### config.mk
export PLATFORM = ihp-sg13g2
export DESIGN_NAME = cache_switch_controller_flat
export DESIGN_NICKNAME = d
export VERILOG_FILES = /design/src/rtl/cache_switch_controller_if.sv /design/src/rtl/cache_switch_controller.sv /design/src/flat_wrapper.sv
export SDC_FILE = /design/constraint.sdc
export NUM_CORES = 1
export LEC_CHECK = 0
export BUFFER_PORTS_ARGS = -buffer_cell sg13g2_buf_2
export CAP_MARGIN = 10
export CORE_UTILIZATION = 55
export DETAILED_ROUTE_END_ITERATION = 10
export PLACE_DENSITY = 0.9
export SYNTH_ARGS = -nofsm -noshare
export SYNTH_HDL_FRONTEND = slang
export SYNTH_SLANG_ARGS = --single-unit
### constraint.sdc
create_clock -name clk -period 3.3 [get_ports clk]
set_input_delay 0 -clock clk [delete_from_list [all_inputs] [get_ports clk]]
set_output_delay 0 -clock clk [all_outputs]
set_load 0.1 [all_outputs]
### src/rtl/cache_switch_controller_if.sv
// Cache-switch handshake bundle between the EX/cache side and the switch controller.
// The pipeline/cache side is the master; the controller is the slave.
interface cache_switch_controller_if #(
    parameter int CACHE_ID_W = 2
);
    logic                  switch_req;
    logic [CACHE_ID_W-1:0] switch_id;
    logic                  icache_busy;
    logic                  dcache_busy;
    logic                  stall_pipeline;
    logic                  flush_if_id;
    logic [CACHE_ID_W-1:0] active_cache;
    logic                  switch_done;
    logic                  switch_err;
    logic [15:0]           switch_count;

    modport master (
        output switch_req, switch_id, icache_busy, dcache_busy,
        input  stall_pipeline, flush_if_id, active_cache, switch_done, switch_err, switch_count
    );

    modport slave (
        input  switch_req, switch_id, icache_busy, dcache_busy,
        output stall_pipeline, flush_if_id, active_cache, switch_done, switch_err, switch_count
    );
endinterface

### src/rtl/cache_switch_controller.sv
// Cache bank switch sequencer: stall, drain in-flight work, wait for both caches
// to go idle, retarget the active bank, then flush IF/ID.
//
// state      | meaning
// -----------+------------------------------------------------------------
// ST_IDLE    | no switch in progress; request/ID sampled here only
// ST_DRAIN   | pipeline stalled, counting down so EX/MEM/WB can retire
// ST_WAIT_MEM| stalled until icache and dcache are both sampled idle
// ST_SWITCH  | one cycle; active bank and switch count update on exit
// ST_RELEASE | one cycle; flush IF/ID and report completion
module cache_switch_controller #(
    parameter int NUM_CACHES   = 4,
    parameter int CACHE_ID_W   = 2,
    parameter int DRAIN_CYCLES = 3
) (
    input  logic                    clk,
    input  logic                    reset,
    cache_switch_controller_if.slave csw
);

    typedef enum logic [2:0] {
        ST_IDLE,
        ST_DRAIN,
        ST_WAIT_MEM,
        ST_SWITCH,
        ST_RELEASE
    } state_e;

    // One extra bit so the bank limit itself is representable.
    localparam logic [CACHE_ID_W:0] BANK_LIMIT = (CACHE_ID_W + 1)'(NUM_CACHES);
    localparam logic [3:0]          DRAIN_LOAD = 4'(DRAIN_CYCLES);

    state_e                state_q, state_d;
    logic [3:0]            drain_q, drain_d;
    logic [CACHE_ID_W-1:0] target_q, target_d;
    logic [CACHE_ID_W-1:0] active_cache_q, active_cache_d;
    logic [15:0]           switch_count_q, switch_count_d;
    logic                  stall_pipeline_q, stall_pipeline_d;
    logic                  flush_if_id_q, flush_if_id_d;
    logic                  switch_done_q, switch_done_d;
    logic                  switch_err_q, switch_err_d;

    logic id_invalid;
    assign id_invalid = {1'b0, csw.switch_id} >= BANK_LIMIT;

    // Next-state and registered-output computation; outputs follow the next state.
    always_comb begin
        state_d          = state_q;
        drain_d          = drain_q;
        target_d         = target_q;
        active_cache_d   = active_cache_q;
        switch_count_d   = switch_count_q;
        switch_done_d    = 1'b0;
        switch_err_d     = 1'b0;

        case (state_q)
            ST_IDLE: begin
                if (csw.switch_req) begin
                    if (id_invalid) begin
                        switch_err_d = 1'b1;
                    end else if (csw.switch_id == active_cache_q) begin
                        switch_done_d = 1'b1;
                    end else begin
                        target_d = csw.switch_id;
                        drain_d  = DRAIN_LOAD;
                        state_d  = ST_DRAIN;
                    end
                end
            end
            ST_DRAIN: begin
                drain_d = drain_q - 4'd1;
                if (drain_q == 4'd1) begin
                    state_d = ST_WAIT_MEM;
                end
            end
            ST_WAIT_MEM: begin
                if (!(csw.icache_busy || csw.dcache_busy)) begin
                    state_d = ST_SWITCH;
                end
            end
            ST_SWITCH: begin
                active_cache_d = target_q;
                switch_count_d = switch_count_q + 16'd1;
                state_d        = ST_RELEASE;
            end
            ST_RELEASE: begin
                state_d = ST_IDLE;
            end
            default: begin
                state_d = ST_IDLE;
            end
        endcase

        stall_pipeline_d = (state_d != ST_IDLE);
        flush_if_id_d    = (state_d == ST_RELEASE);
        if (state_d == ST_RELEASE) begin
            switch_done_d = 1'b1;
        end
    end

    // State and output registers; reset drops the stall and discards any pending target.
    always_ff @(posedge clk or negedge reset) begin
        if (!reset) begin
            state_q          <= ST_IDLE;
            drain_q          <= 4'd0;
            target_q         <= '0;
            active_cache_q   <= '0;
            switch_count_q   <= 16'd0;
            stall_pipeline_q <= 1'b0;
            flush_if_id_q    <= 1'b0;
            switch_done_q    <= 1'b0;
            switch_err_q     <= 1'b0;
        end else begin
            state_q          <= state_d;
            drain_q          <= drain_d;
            target_q         <= target_d;
            active_cache_q   <= active_cache_d;
            switch_count_q   <= switch_count_d;
            stall_pipeline_q <= stall_pipeline_d;
            flush_if_id_q    <= flush_if_id_d;
            switch_done_q    <= switch_done_d;
            switch_err_q     <= switch_err_d;
        end
    end

    assign csw.stall_pipeline = stall_pipeline_q;
    assign csw.flush_if_id    = flush_if_id_q;
    assign csw.active_cache   = active_cache_q;
    assign csw.switch_done    = switch_done_q;
    assign csw.switch_err     = switch_err_q;
    assign csw.switch_count   = switch_count_q;

endmodule
### src/flat_wrapper.sv
// flat-port wrapper written by rule: the top's interface ports become plain ports
module cache_switch_controller_flat 
#(
    parameter int NUM_CACHES   = 4,
    parameter int CACHE_ID_W   = 2,
    parameter int DRAIN_CYCLES = 3
)
  (clk, reset, csw_switch_req, csw_switch_id, csw_icache_busy, csw_dcache_busy, csw_stall_pipeline, csw_flush_if_id, csw_active_cache, csw_switch_done, csw_switch_err, csw_switch_count);
  cache_switch_controller_if #(.CACHE_ID_W(CACHE_ID_W)) csw_i ();
  input  logic clk;
  input  logic reset;
  input wire logic [$bits(csw_i.switch_req)-1:0] csw_switch_req;
  input wire logic [$bits(csw_i.switch_id)-1:0] csw_switch_id;
  input wire logic [$bits(csw_i.icache_busy)-1:0] csw_icache_busy;
  input wire logic [$bits(csw_i.dcache_busy)-1:0] csw_dcache_busy;
  output wire logic [$bits(csw_i.stall_pipeline)-1:0] csw_stall_pipeline;
  output wire logic [$bits(csw_i.flush_if_id)-1:0] csw_flush_if_id;
  output wire logic [$bits(csw_i.active_cache)-1:0] csw_active_cache;
  output wire logic [$bits(csw_i.switch_done)-1:0] csw_switch_done;
  output wire logic [$bits(csw_i.switch_err)-1:0] csw_switch_err;
  output wire logic [$bits(csw_i.switch_count)-1:0] csw_switch_count;
  assign csw_i.switch_req = csw_switch_req;
  assign csw_i.switch_id = csw_switch_id;
  assign csw_i.icache_busy = csw_icache_busy;
  assign csw_i.dcache_busy = csw_dcache_busy;
  assign csw_stall_pipeline = csw_i.stall_pipeline;
  assign csw_flush_if_id = csw_i.flush_if_id;
  assign csw_active_cache = csw_i.active_cache;
  assign csw_switch_done = csw_i.switch_done;
  assign csw_switch_err = csw_i.switch_err;
  assign csw_switch_count = csw_i.switch_count;
  cache_switch_controller #(.NUM_CACHES(NUM_CACHES), .CACHE_ID_W(CACHE_ID_W), .DRAIN_CYCLES(DRAIN_CYCLES)) u_core (.clk(clk), .reset(reset), .csw(csw_i));
endmodule
Word level (Yosys, flattened, before mapping)
Cells that the tools add are included.
{ "op_classes": {"bitwise_logic": 1, "n_eq_ne": 8, "reduce_logical": 6, "addsub": 2, "mux": 12} }
{ "ops": {"columns": ["op", "n"], "rows": [
  ["$add 16x1->16 const B", 1],
  ["$mux 3", 4],
  ["$pmux 3 s4", 1],
  ["$mux 4", 2],
  ["$pmux 4 s2", 1],
  ["$eq 3x2->1 const B", 2],
  ["$reduce_and 3->1", 2],
  ["$eq 4x1->1 const B", 1],
  ["$mux 1", 4],
  ["$ne 2x2->1 const B", 2],
  ["$sub 4x1->4 const B", 1],
  ["$eq 3x1->1 const B", 1],
  ["$eq 3x3->1 const B", 1],
  ["$logic_not 3->1", 1],
  ["$reduce_bool 3->1", 1],
  ["$eq 2x2->1", 1],
  ["$reduce_bool 2->1", 1],
  ["$logic_or 1x1->1", 1],
  ["$not 1->1", 1]
]} }
{ "totals": {"ff_bits": 30, "output_inout_bits": 22} }

Logic depth before layout (Yosys ltp)
Gate-level depths: netlist of run 1.
{ "depth": {"ltp_word": 6, "ltp_mapped": 6, "ltp_nobuf": 4} }

Worst setup path before layout of run 1
OpenSTA, ideal clock, no wires.
{ "synth_timing": {"path_kind": "register to register", "startpoint": "register u_core.csw.flush_if_id (netlist name)", "endpoint": "register u_core.switch_count_q[9], in the netlist u_core.csw.switch_count[9]", "arrival_ns": 1.381, "path_slack_ns": 1.781, "required_ns": 3.162, "path_stages_with_launch": 7, "setup_time_ns": 0.138, "period_less_slack_ns": 1.519, "n_path_buf": 2, "path_cell_list": "dfrbpq_1 -> buf_8 -> nand3b_1 -> buf_4 -> nor4_2 -> nand4_1 -> xnor2_1"} }
{ "synth_lines": {"columns": ["element", "line_no", "text"], "rows": [
  ["end signal: assignment", "cache_switch_controller.sv:118", "switch_count_q <= switch_count_d;"],
  ["end: declaration", "cache_switch_controller.sv:37", "logic [15:0] switch_count_q, switch_count_d;"]
]} }

Final worst setup path of run 1
{ "layout_timing": {"startpoint": "register u_core.state_q[0]", "endpoint": "register u_core.switch_count_q[15], in the netlist u_core.csw.switch_count[15]"} }
{ "layout_via": {"elab_chain_cells": 1} }
{ "layout_lines": {"columns": ["element", "line_no", "text"], "rows": [
  ["start: declaration", "cache_switch_controller.sv:33", "state_e state_q, state_d;"],
  ["start signal: assignment", "cache_switch_controller.sv:114", "state_q <= state_d;"],
  ["$eq 3x2->1", "cache_switch_controller.sv:56", "case (state_q)"]
]} }
Every way passes these cells.
A chain may end at the register's enable or synchronous reset.

==> summary.md, run 1 <==
| Metric | Value |
|---|---|
| Status | complete, no violations |
| Cell area after synthesis | 2400 µm² |
| Remaining number of nets flagged by the antenna check after routing | 0 |
| Unique cell type count in the Yosys netlist | 27 |
| Actual transition at the worst max-transition pin | 307 ps |
| Crit Path Category | register to register |
| Period utilisation layout | 44.0% |
| Buffers added on ports | 27 |
| Total global routing track utilization | 5.73% |
| Max-cap viol count | 0 |
| Starting DRT DRC Count | 72 |
| Placed wire-length estimate after detailed placement | roughly 3.0 mm |
| Part of the total power dissipated in the clock network | 12.2% |
| Final critical-path setup slack | 1850 ps |
| Vertical die dimension | approximately 100 µm |
| Cts bufs inserted | 9 |
| Post-route setup TNS | 0 ps |
| Sequential cell area fraction in the yosys report | 59.1% |
| Leading cell type by number of instances after synthesis | sg13g2_dfrbpq_1 |
| Total number of nets in the final design | 171 |
| Detailed-route via count | just under 1000 |
| Synth top area cells | sg13g2_dfrbpq_1 59%, sg13g2_xnor2_1 9.1%, sg13g2_nand4_1 3.2%, sg13g2_nor2_1 3.0%, sg13g2_nand2_1 2.7% |
| Horiz. Die Dim | 101 µm |
| Core box area | 4230 µm² |
| Static power due to leakage | 107 nW |
| Post-Synthesis Cells | 119 |
| Area share of the largest cell type after synthesis | 59.1% |
| Required time at the worst-slack endpoint | approximately 3400 ps |
| Final setup violation count | 0 |
| Weighted congestion at the end of routability-driven global placement | 0.487 |
| Area growth from synthesis to layout | 16.9% |
| Max frequency | 689 MHz |
| Number of nets produced by synthesis | about 130 |
| Well-Tap Cells | 0 |
| TritonCTS clock tree | built |
| Pwr/cell area | 393 nW/µm² |
| Worst min-delay path class | primary input to register |
| Total I/O pin count | 29 |
| Library cell with the largest summed area after synthesis | sg13g2_dfrbpq_1 |
| Total clock sinks | 29 |
| Switching power as a share of total power | about a third |
| Sequential Power Share | 58.5% |
| Clock tree root buffer cell | sg13g2_buf_2 |
| Vias in the first global route | 1042 |
| Power share of the combinational group | 29.2% |
| Hold Worst Slack | approximately 87 ps |
| Floorplan die area | 10200 µm² |
| Filler cells | 198 |
| Count of state elements after synthesis | 29 |
| Max-fanout violation count | 0 |
| Arrival time worst endpoint | 1560 ps |
| Register clock-pin slew on the reported worst setup and hold paths | 50 ps |
| Maximum VDD drop | roughly 3.0 mV |
| Number of iterations in the first detailed-routing pass | 4 |
| Hold violation count in the final report | 0 |
| Number of standard-cell rows in the floorplan | 17 |
| Setup WS pre-CTS | 1880 ps |
| Number of antenna violations at the first check in global routing | 0 |
| Launching element type of the critical path | register |
| Bufs on Longest Clock Path | 2 |
| Number of design rule violations left after detail routing | 0 |
| Post-synth top cells | 29 x sg13g2_dfrbpq_1, 15 x sg13g2_xnor2_1, 10 x sg13g2_nor2_1, 9 x sg13g2_nand2_1, 7 x sg13g2_nand4_1 |
| Share of post-route cells with drive strength above 1 | 24.2% |
| Average routed wire per standard cell | around 23 µm |
| Setup crit end kind | register |
| Starting utilization of the core area | a little under three fifths |
| Total grt overflow | 0 |
| Antenna Cells | 0 |
| Pin count of the biggest net entering global routing | 9 |
| Maximum net fanout on the critical path | 8 |
| Global-route wire length before repair | between 6 and 7 mm |
| Most used flip-flop cell after synthesis | sg13g2_dfrbpq_1 |
| Tmin final | ~1500 ps |
| Setup repair after global routing missed its margin | no |
| Number of pins with negative max-slew slack in the final report | 0 |
| Worst-case clock skew | 8.47 ps |
| Mapped Avg Cell Area | around 20 µm² |
| Slew Limit Headroom | 87.7% |
| Total length of routed wires | 3.87 mm |
| Net load switching power | 0.000353 W |
| Internal power summed over all cells | approximately 0.00075 W |
| Vias per cell | a little under 6 |
| H-tree levels | 3 |
| Yosys warns | 1 |
| Clock network latency to the later pin of the worst-skew pair | 230 ps |
worst max-delay path, cell delays in order, from the launching register on:
cell and delay, ps:
sg13g2_dfrbpq_1 250, sg13g2_nand3b_1 300, sg13g2_nor4_2 260, sg13g2_buf_1 220, sg13g2_nand4_1 190, sg13g2_xnor2_1 120
state kept, by name (all words and copies together) (netlist names):
register,count
u_core.drain_q,4
u_core.csw.switch_done,1
u_core.csw.stall_pipeline,1
u_core.csw.switch_count,16
u_core.target_q,2
u_core.csw.active_cache,2
u_core.csw.flush_if_id,1
u_core.state_q,2
repair_timing:
item                      4_1_cts  5_1_grt
hold buffers                    4        0
hold endpoints to repair        5        0
setup buffers                   0        0
gates resized for setup         0        0
power groups by stage:
stage | logic [W] | clock network [W] | registers (W)
after floorplan | 0.000131 | 0 | 0.000774
after global placement | 0.000312 | 0 | 0.000646
after detailed placement | 0.000320 | 0 | 0.000653
after CTS | 0.000325 | 0.000139 | 0.000646
after global routing | 0.000347 | 0.000155 | 0.000654
final | 0.000323 | 0.000135 | 0.000646
cell usage in the layout, fill, tap and decap left out, drive strengths merged, types with 3 or more instances in the layout:
cell type / instances
xor2: 4
nor2: 10
inv: 7
dlygate4sd3: 4
mux2: 4
xnor2: 15
nand2: 9
nand4: 7
dfrbpq: 29
o21ai: 4
nor3: 3
buf: 43
a21oi: 5
nand3: 5
per-layer routing:
layer / wire length, µm / global-route usage (%) / vias up
Metal5: 0 / 0 / -
Metal4: 37 / 0 / 0
Metal3: 1630 / 8.95 / 10
Metal1: - / - / 516
Metal2: 2210 / 14.7 / 455
cells by family (layout without fill, tap and decap cells):
kind of cell,Yosys count,in the layout,share of synthesized area (%)
buffers and inverters,8,54,3.09
xor gates and xnor gates,19,19,11.5
AOI/OAI and AO/OA,11,11,4.45
DFF,29,29,59.1
other,1,1,0.302
muxes,4,4,3.17
and+or+nand+nor,47,47,18.4
layout make-up:
class	count	area, µm²	share of cell area [%]
flip-flops and latches	29	1420	50.5
multi-input cells	81	902	32.1
repair buffers	38	361	12.8
clock buffers	9	81.6	2.91
inverters	4	21.8	0.775
clock inverters	3	16.3	0.581
tie cells	1	7.26	0.258
metrics by stage:
stage / cell area (µm²) / total power, W / instances / util [%]
after floorplan: 2400 / 0.000906 / 119 / -
after global placement: 2650 / 0.000958 / 149 / 62.6
after detailed placement: 2650 / 0.000973 / 149 / 62.6
after CTS: 2810 / 0.00111 / 165 / 66.5
after global routing: 2810 / 0.00116 / 165 / 66.5
final: 2810 / 0.00110 / 165 / 66.5
final timing paths:
kind	start	end	slack (ps)	depth (start not counted)
max in group asynchronous	reset	u_core.drain_q[0]$_DFFE_PN0P_	2280	5
min in group asynchronous	reset	u_core.csw.switch_count[4]$_DFFE_PN0P_	310	2
worst min register to register	u_core.csw.switch_count[15]$_DFFE_PN0P_	u_core.csw.switch_count[15]$_DFFE_PN0P_	280	1
worst max-delay path	u_core.state_q[0]$_DFF_PN0_	u_core.csw.switch_count[15]$_DFFE_PN0P_	1850	5
worst min-delay path	csw_dcache_busy	u_core.state_q[0]$_DFF_PN0_	90	5
worst max register to register	u_core.state_q[0]$_DFF_PN0_	u_core.csw.switch_count[15]$_DFFE_PN0P_	1850	5
(Power assumes the default switching activity.)
==> inputs of run 2 (changes only) <==
--- a/config.mk
+++ b/config.mk
@@ -5,11 +5,12 @@
 export SDC_FILE = /design/constraint.sdc
 export NUM_CORES = 1
 export LEC_CHECK = 0
+export ABC_AREA = 1
 export BUFFER_PORTS_ARGS = -buffer_cell sg13g2_buf_2
 export CAP_MARGIN = 10
-export CORE_UTILIZATION = 55
+export CORE_UTILIZATION = 53
 export DETAILED_ROUTE_END_ITERATION = 10
-export PLACE_DENSITY = 0.9
+export PLACE_DENSITY = 0.88
 export SYNTH_ARGS = -nofsm -noshare
 export SYNTH_HDL_FRONTEND = slang
 export SYNTH_SLANG_ARGS = --single-unit
==> constraint.sdc (replaced) <==
create_clock -name clk -period 1.46 [get_ports clk]
set_input_delay 0 -clock clk [delete_from_list [all_inputs] [get_ports clk]]
set_output_delay 0 -clock clk [all_outputs]
set_load 0.1 [all_outputs]
==> run 2 against run 1 <==
- clock power grew to 2.5 times the previous value
- global-route usage up 0.23 points
- design area up 1.7%
- via count up 2.0%
- sequential power increased by 130%
- final cell count up 9.7%
- non-clock buffer count rose by 3
- synthesized area is 2.3% lower
- flip-flop and latch count did not move
- largest power group unchanged
- combinational power rose by 140%
==> summary.md, run 2 <==
| Metric | Value |
|---|---|
| Status | complete, no violations |
| Synth top area cells | sg13g2_dfrbpq_1 61%, sg13g2_xnor2_1 6.2%, sg13g2_inv_1 5.1%, sg13g2_nand2_1 2.8%, sg13g2_nor2_1 2.5% |
| Max-fanout violation count | 0 |
| Average routed wire per standard cell | 22.2 µm |
| Well-Tap Cells | 0 |
| Yosys warns | 1 |
| Count of state elements after synthesis | 29 |
| Detailed-route via count | 1001 |
| Most used flip-flop cell after synthesis | sg13g2_dfrbpq_1 |
| Slew Limit Headroom | 90.9% |
| WHS Endpoint | u_core.state_q[0]$_DFF_PN0_ |
| Total global routing track utilization | approximately 6.0% |
| Vias per cell | about 5.5 |
| Area share of the largest cell type after synthesis | 60.5% |
| Starting utilization of the core area | 55.2% |
| TritonCTS clock tree | built |
| Setup crit end kind | register |
| Floorplan die area | 10300 µm² |
| Vertical die dimension | 102 µm |
| H-tree levels | 3 |
| Cell count of the worst hold path | 4 |
| Total length of routed wires | 4.01 mm |
| Most frequent standard cell in the layout excluding fill and tap cells | sg13g2_buf_2 |
| Required time at the worst-slack endpoint | 1580 ps |
| CP max stage delay | 220 ps |
| Horiz. Die Dim | 102 µm |
| Number of nets produced by synthesis | 133 |
| Library cell with the largest summed area after synthesis | sg13g2_dfrbpq_1 |
| Core box area | around 4300 µm² |
| Hold Worst Slack | 62.8 ps |
| Mapped Avg Cell Area | 18.6 µm² |
| Final setup violation count | 0 |
| Critical path buffers and inverters | 0 |
| Number of standard-cell rows in the floorplan | 17 |
| Cell repeated most along the worst path | sg13g2_nor3_2 |
| Vias in the first global route | 1065 |
| Placed wire-length estimate after detailed placement | 3.16 mm |
| Hold path startpoint | csw_dcache_busy |
| Leading cell type by number of instances after synthesis | sg13g2_dfrbpq_1 |
| Max reg flops | 16 |
| Pwr/cell area | 907 nW/µm² |
| Register clock-pin slew on the reported worst setup and hold paths | 60 ps |
| Total number of nets in the final design | approximately 180 |
| Final standard cell count with taps included and fillers excluded | roughly 180 |
| Highest-count cells in the layout ignoring fill and taps | 36 x sg13g2_buf_2, 25 x sg13g2_inv_1, 23 x sg13g2_dfrbpq_1 |
| Static power due to leakage | 102 nW |
| Cts bufs inserted | 9 |
| Post-Synthesis Cells | roughly 130 |
| Starting DRT DRC Count | 44 |
| Pin count of the biggest net entering global routing | 9 |
| Reg2Reg Launch Point | u_core.csw.switch_count[0]$_DFFE_PN0P_ |
| Weighted congestion at the end of routability-driven global placement | between 0.4 and 0.5 |
| Sequential cell area fraction in the yosys report | 60.5% |
| Total I/O pin count | 29 |
| Cell area after synthesis | 2350 µm² |
| Total clock sinks | 29 |
| Share of post-route cells with drive strength above 1 | 28.7% |
| Worst min-delay path class | primary input to register |
| Cell family contributing the most delay on the critical path | simple AND/OR/NAND/NOR gates |
| Total power of the final layout | around 0.0026 W |
| Crit Path Category | register to register |
| Final critical-path setup slack | 106 ps |
| Tmin final | 1350 ps |
| # placed instances | 159 |
| Cell-by-cell listing of the critical path | nand2_2, nor3_2, nand4_1, nor3_2, nand3_1, nor3_2, nand3_1, xnor2_1 |
| Number of antenna violations at the first check in global routing | 0 |
| Buffers added on ports | 27 |
| Reg-to-reg critical path endpoint | u_core.csw.switch_count[15]$_DFFE_PN0P_ |
| Post-synth top cells | 29 x sg13g2_dfrbpq_1, 22 x sg13g2_inv_1, 10 x sg13g2_xnor2_1, 9 x sg13g2_nand2_1, 8 x sg13g2_nor2_1 |
| Max-cap viol count | 0 |
| Number of cells upsized or downsized after cts | 0 |
| Number of pins with negative max-slew slack in the final report | 0 |
| Unique cell type count in the Yosys netlist | 25 |
| Actual transition at the worst max-transition pin | roughly 230 ps |
| Remaining number of nets flagged by the antenna check after routing | 0 |
| Setup WS pre-CTS | approximately 110 ps |
| Hold violation count in the final report | 0 |
| Arrival time worst endpoint | 1480 ps |
| Setup repair after global routing missed its margin | yes |
| Global-route wire length before repair | around 6.6 mm |
| Total grt overflow | 0 |
| Setup slack on the worst flop-to-flop path | 110 ps |
| Antenna Cells | 0 |
| Clock network latency to the later pin of the worst-skew pair | about 240 ps |
| Max frequency | 739 MHz |
| Reg2Reg Depth | 8 |
| Launching element type of the critical path | register |
| Bufs on Longest Clock Path | 2 |
| Worst-case clock skew | 12.1 ps |
| Core Util, Final | 67.1% |
| Crit path max-delay cell type | sg13g2_dfrbpq_2 |
| Number of design rule violations left after detail routing | 0 |
| Area growth from synthesis to layout | 21.7% |
| Clock tree root buffer cell | sg13g2_buf_2 |
| Number of iterations in the first detailed-routing pass | 4 |
| Maximum VDD drop | a little under 7 mV |
| Period utilisation layout | 92.7% |
| Maximum net fanout on the critical path | 5 |
[run 2: where the power goes]
group	switching (W)	total (W)	internal, W
Sequential	0.0000982	0.00146	0.00136
Combinational	0.000561	0.000789	0.000227
Clock	0.000192	0.000342	0.000149
Total	0.000852	0.00259	0.00174
[run 2: repair_timing]
item,4_1_cts,5_1_grt
hold buffers,4,0
endpoints found under the hold margin,7,0
setup buffers,0,3
setup endpoints to repair,0,3
[run 2: worst max-delay path by stage]
stage | startpoint | endpoint | cells after the start
finish | u_core.csw.switch_count[0]$_DFFE_PN0P_ | u_core.csw.switch_count[15]$_DFFE_PN0P_ | 8
global route | u_core.csw.switch_count[0]$_DFFE_PN0P_ | u_core.csw.switch_count[15]$_DFFE_PN0P_ | 8
floorplan | u_core.csw.flush_if_id$_DFF_PN0_ | u_core.csw.switch_count[15]$_DFFE_PN0P_ | 9
CTS | u_core.csw.switch_count[0]$_DFFE_PN0P_ | u_core.csw.switch_count[15]$_DFFE_PN0P_ | 8
detailed placement | u_core.csw.switch_count[0]$_DFFE_PN0P_ | u_core.csw.switch_count[15]$_DFFE_PN0P_ | 8
global placement | u_core.csw.switch_count[0]$_DFFE_PN0P_ | u_core.csw.switch_count[15]$_DFFE_PN0P_ | 8
[run 2: per-stage QoR]
stage                     TNS (ps)  area [µm²]
after floorplan               -289        2360
after global placement           0        2650
after detailed placement         0        2650
after CTS                        0        2840
after global routing         -40.1        2860
final                            0        2860
[run 2: cell families after synthesis]
group / Yosys count / share of synthesized area (%)
and+or+nand+nor: 43 / 17.0
DFF: 29 / 60.5
buffers and inverters: 25 / 6.65
xor gates and xnor gates: 13 / 8.04
AOI/OAI and AO/OA: 11 / 4.25
muxes: 4 / 3.25
other: 1 / 0.309
[run 2: cell type report]
| class | instances | area (µm²) |
|---|---|---|
| Sequential cell | 29 | 1430 |
| Clock buffer | 12 | 103 |
| Inverter | 24 | 149 |
| Timing Repair Buffer | 41 | 383 |
| Tie cell | 1 | 7.26 |
| Fill cell | 220 | 1400 |
| Multi-Input combinational cell | 71 | 767 |
| Clock inverter | 3 | 16.3 |
[run 2: routing by layer]
metal   wire [µm]  track usage, %
Metal5          0               0
Metal4         94           0.235
Metal3       1720            8.91
Metal2       2190            15.6
[run 2: worst min-delay path: cells and delay by family]
kind | cells | cell delay [ps]
buf+inv | 2 | 100
simple gates | 2 | 170
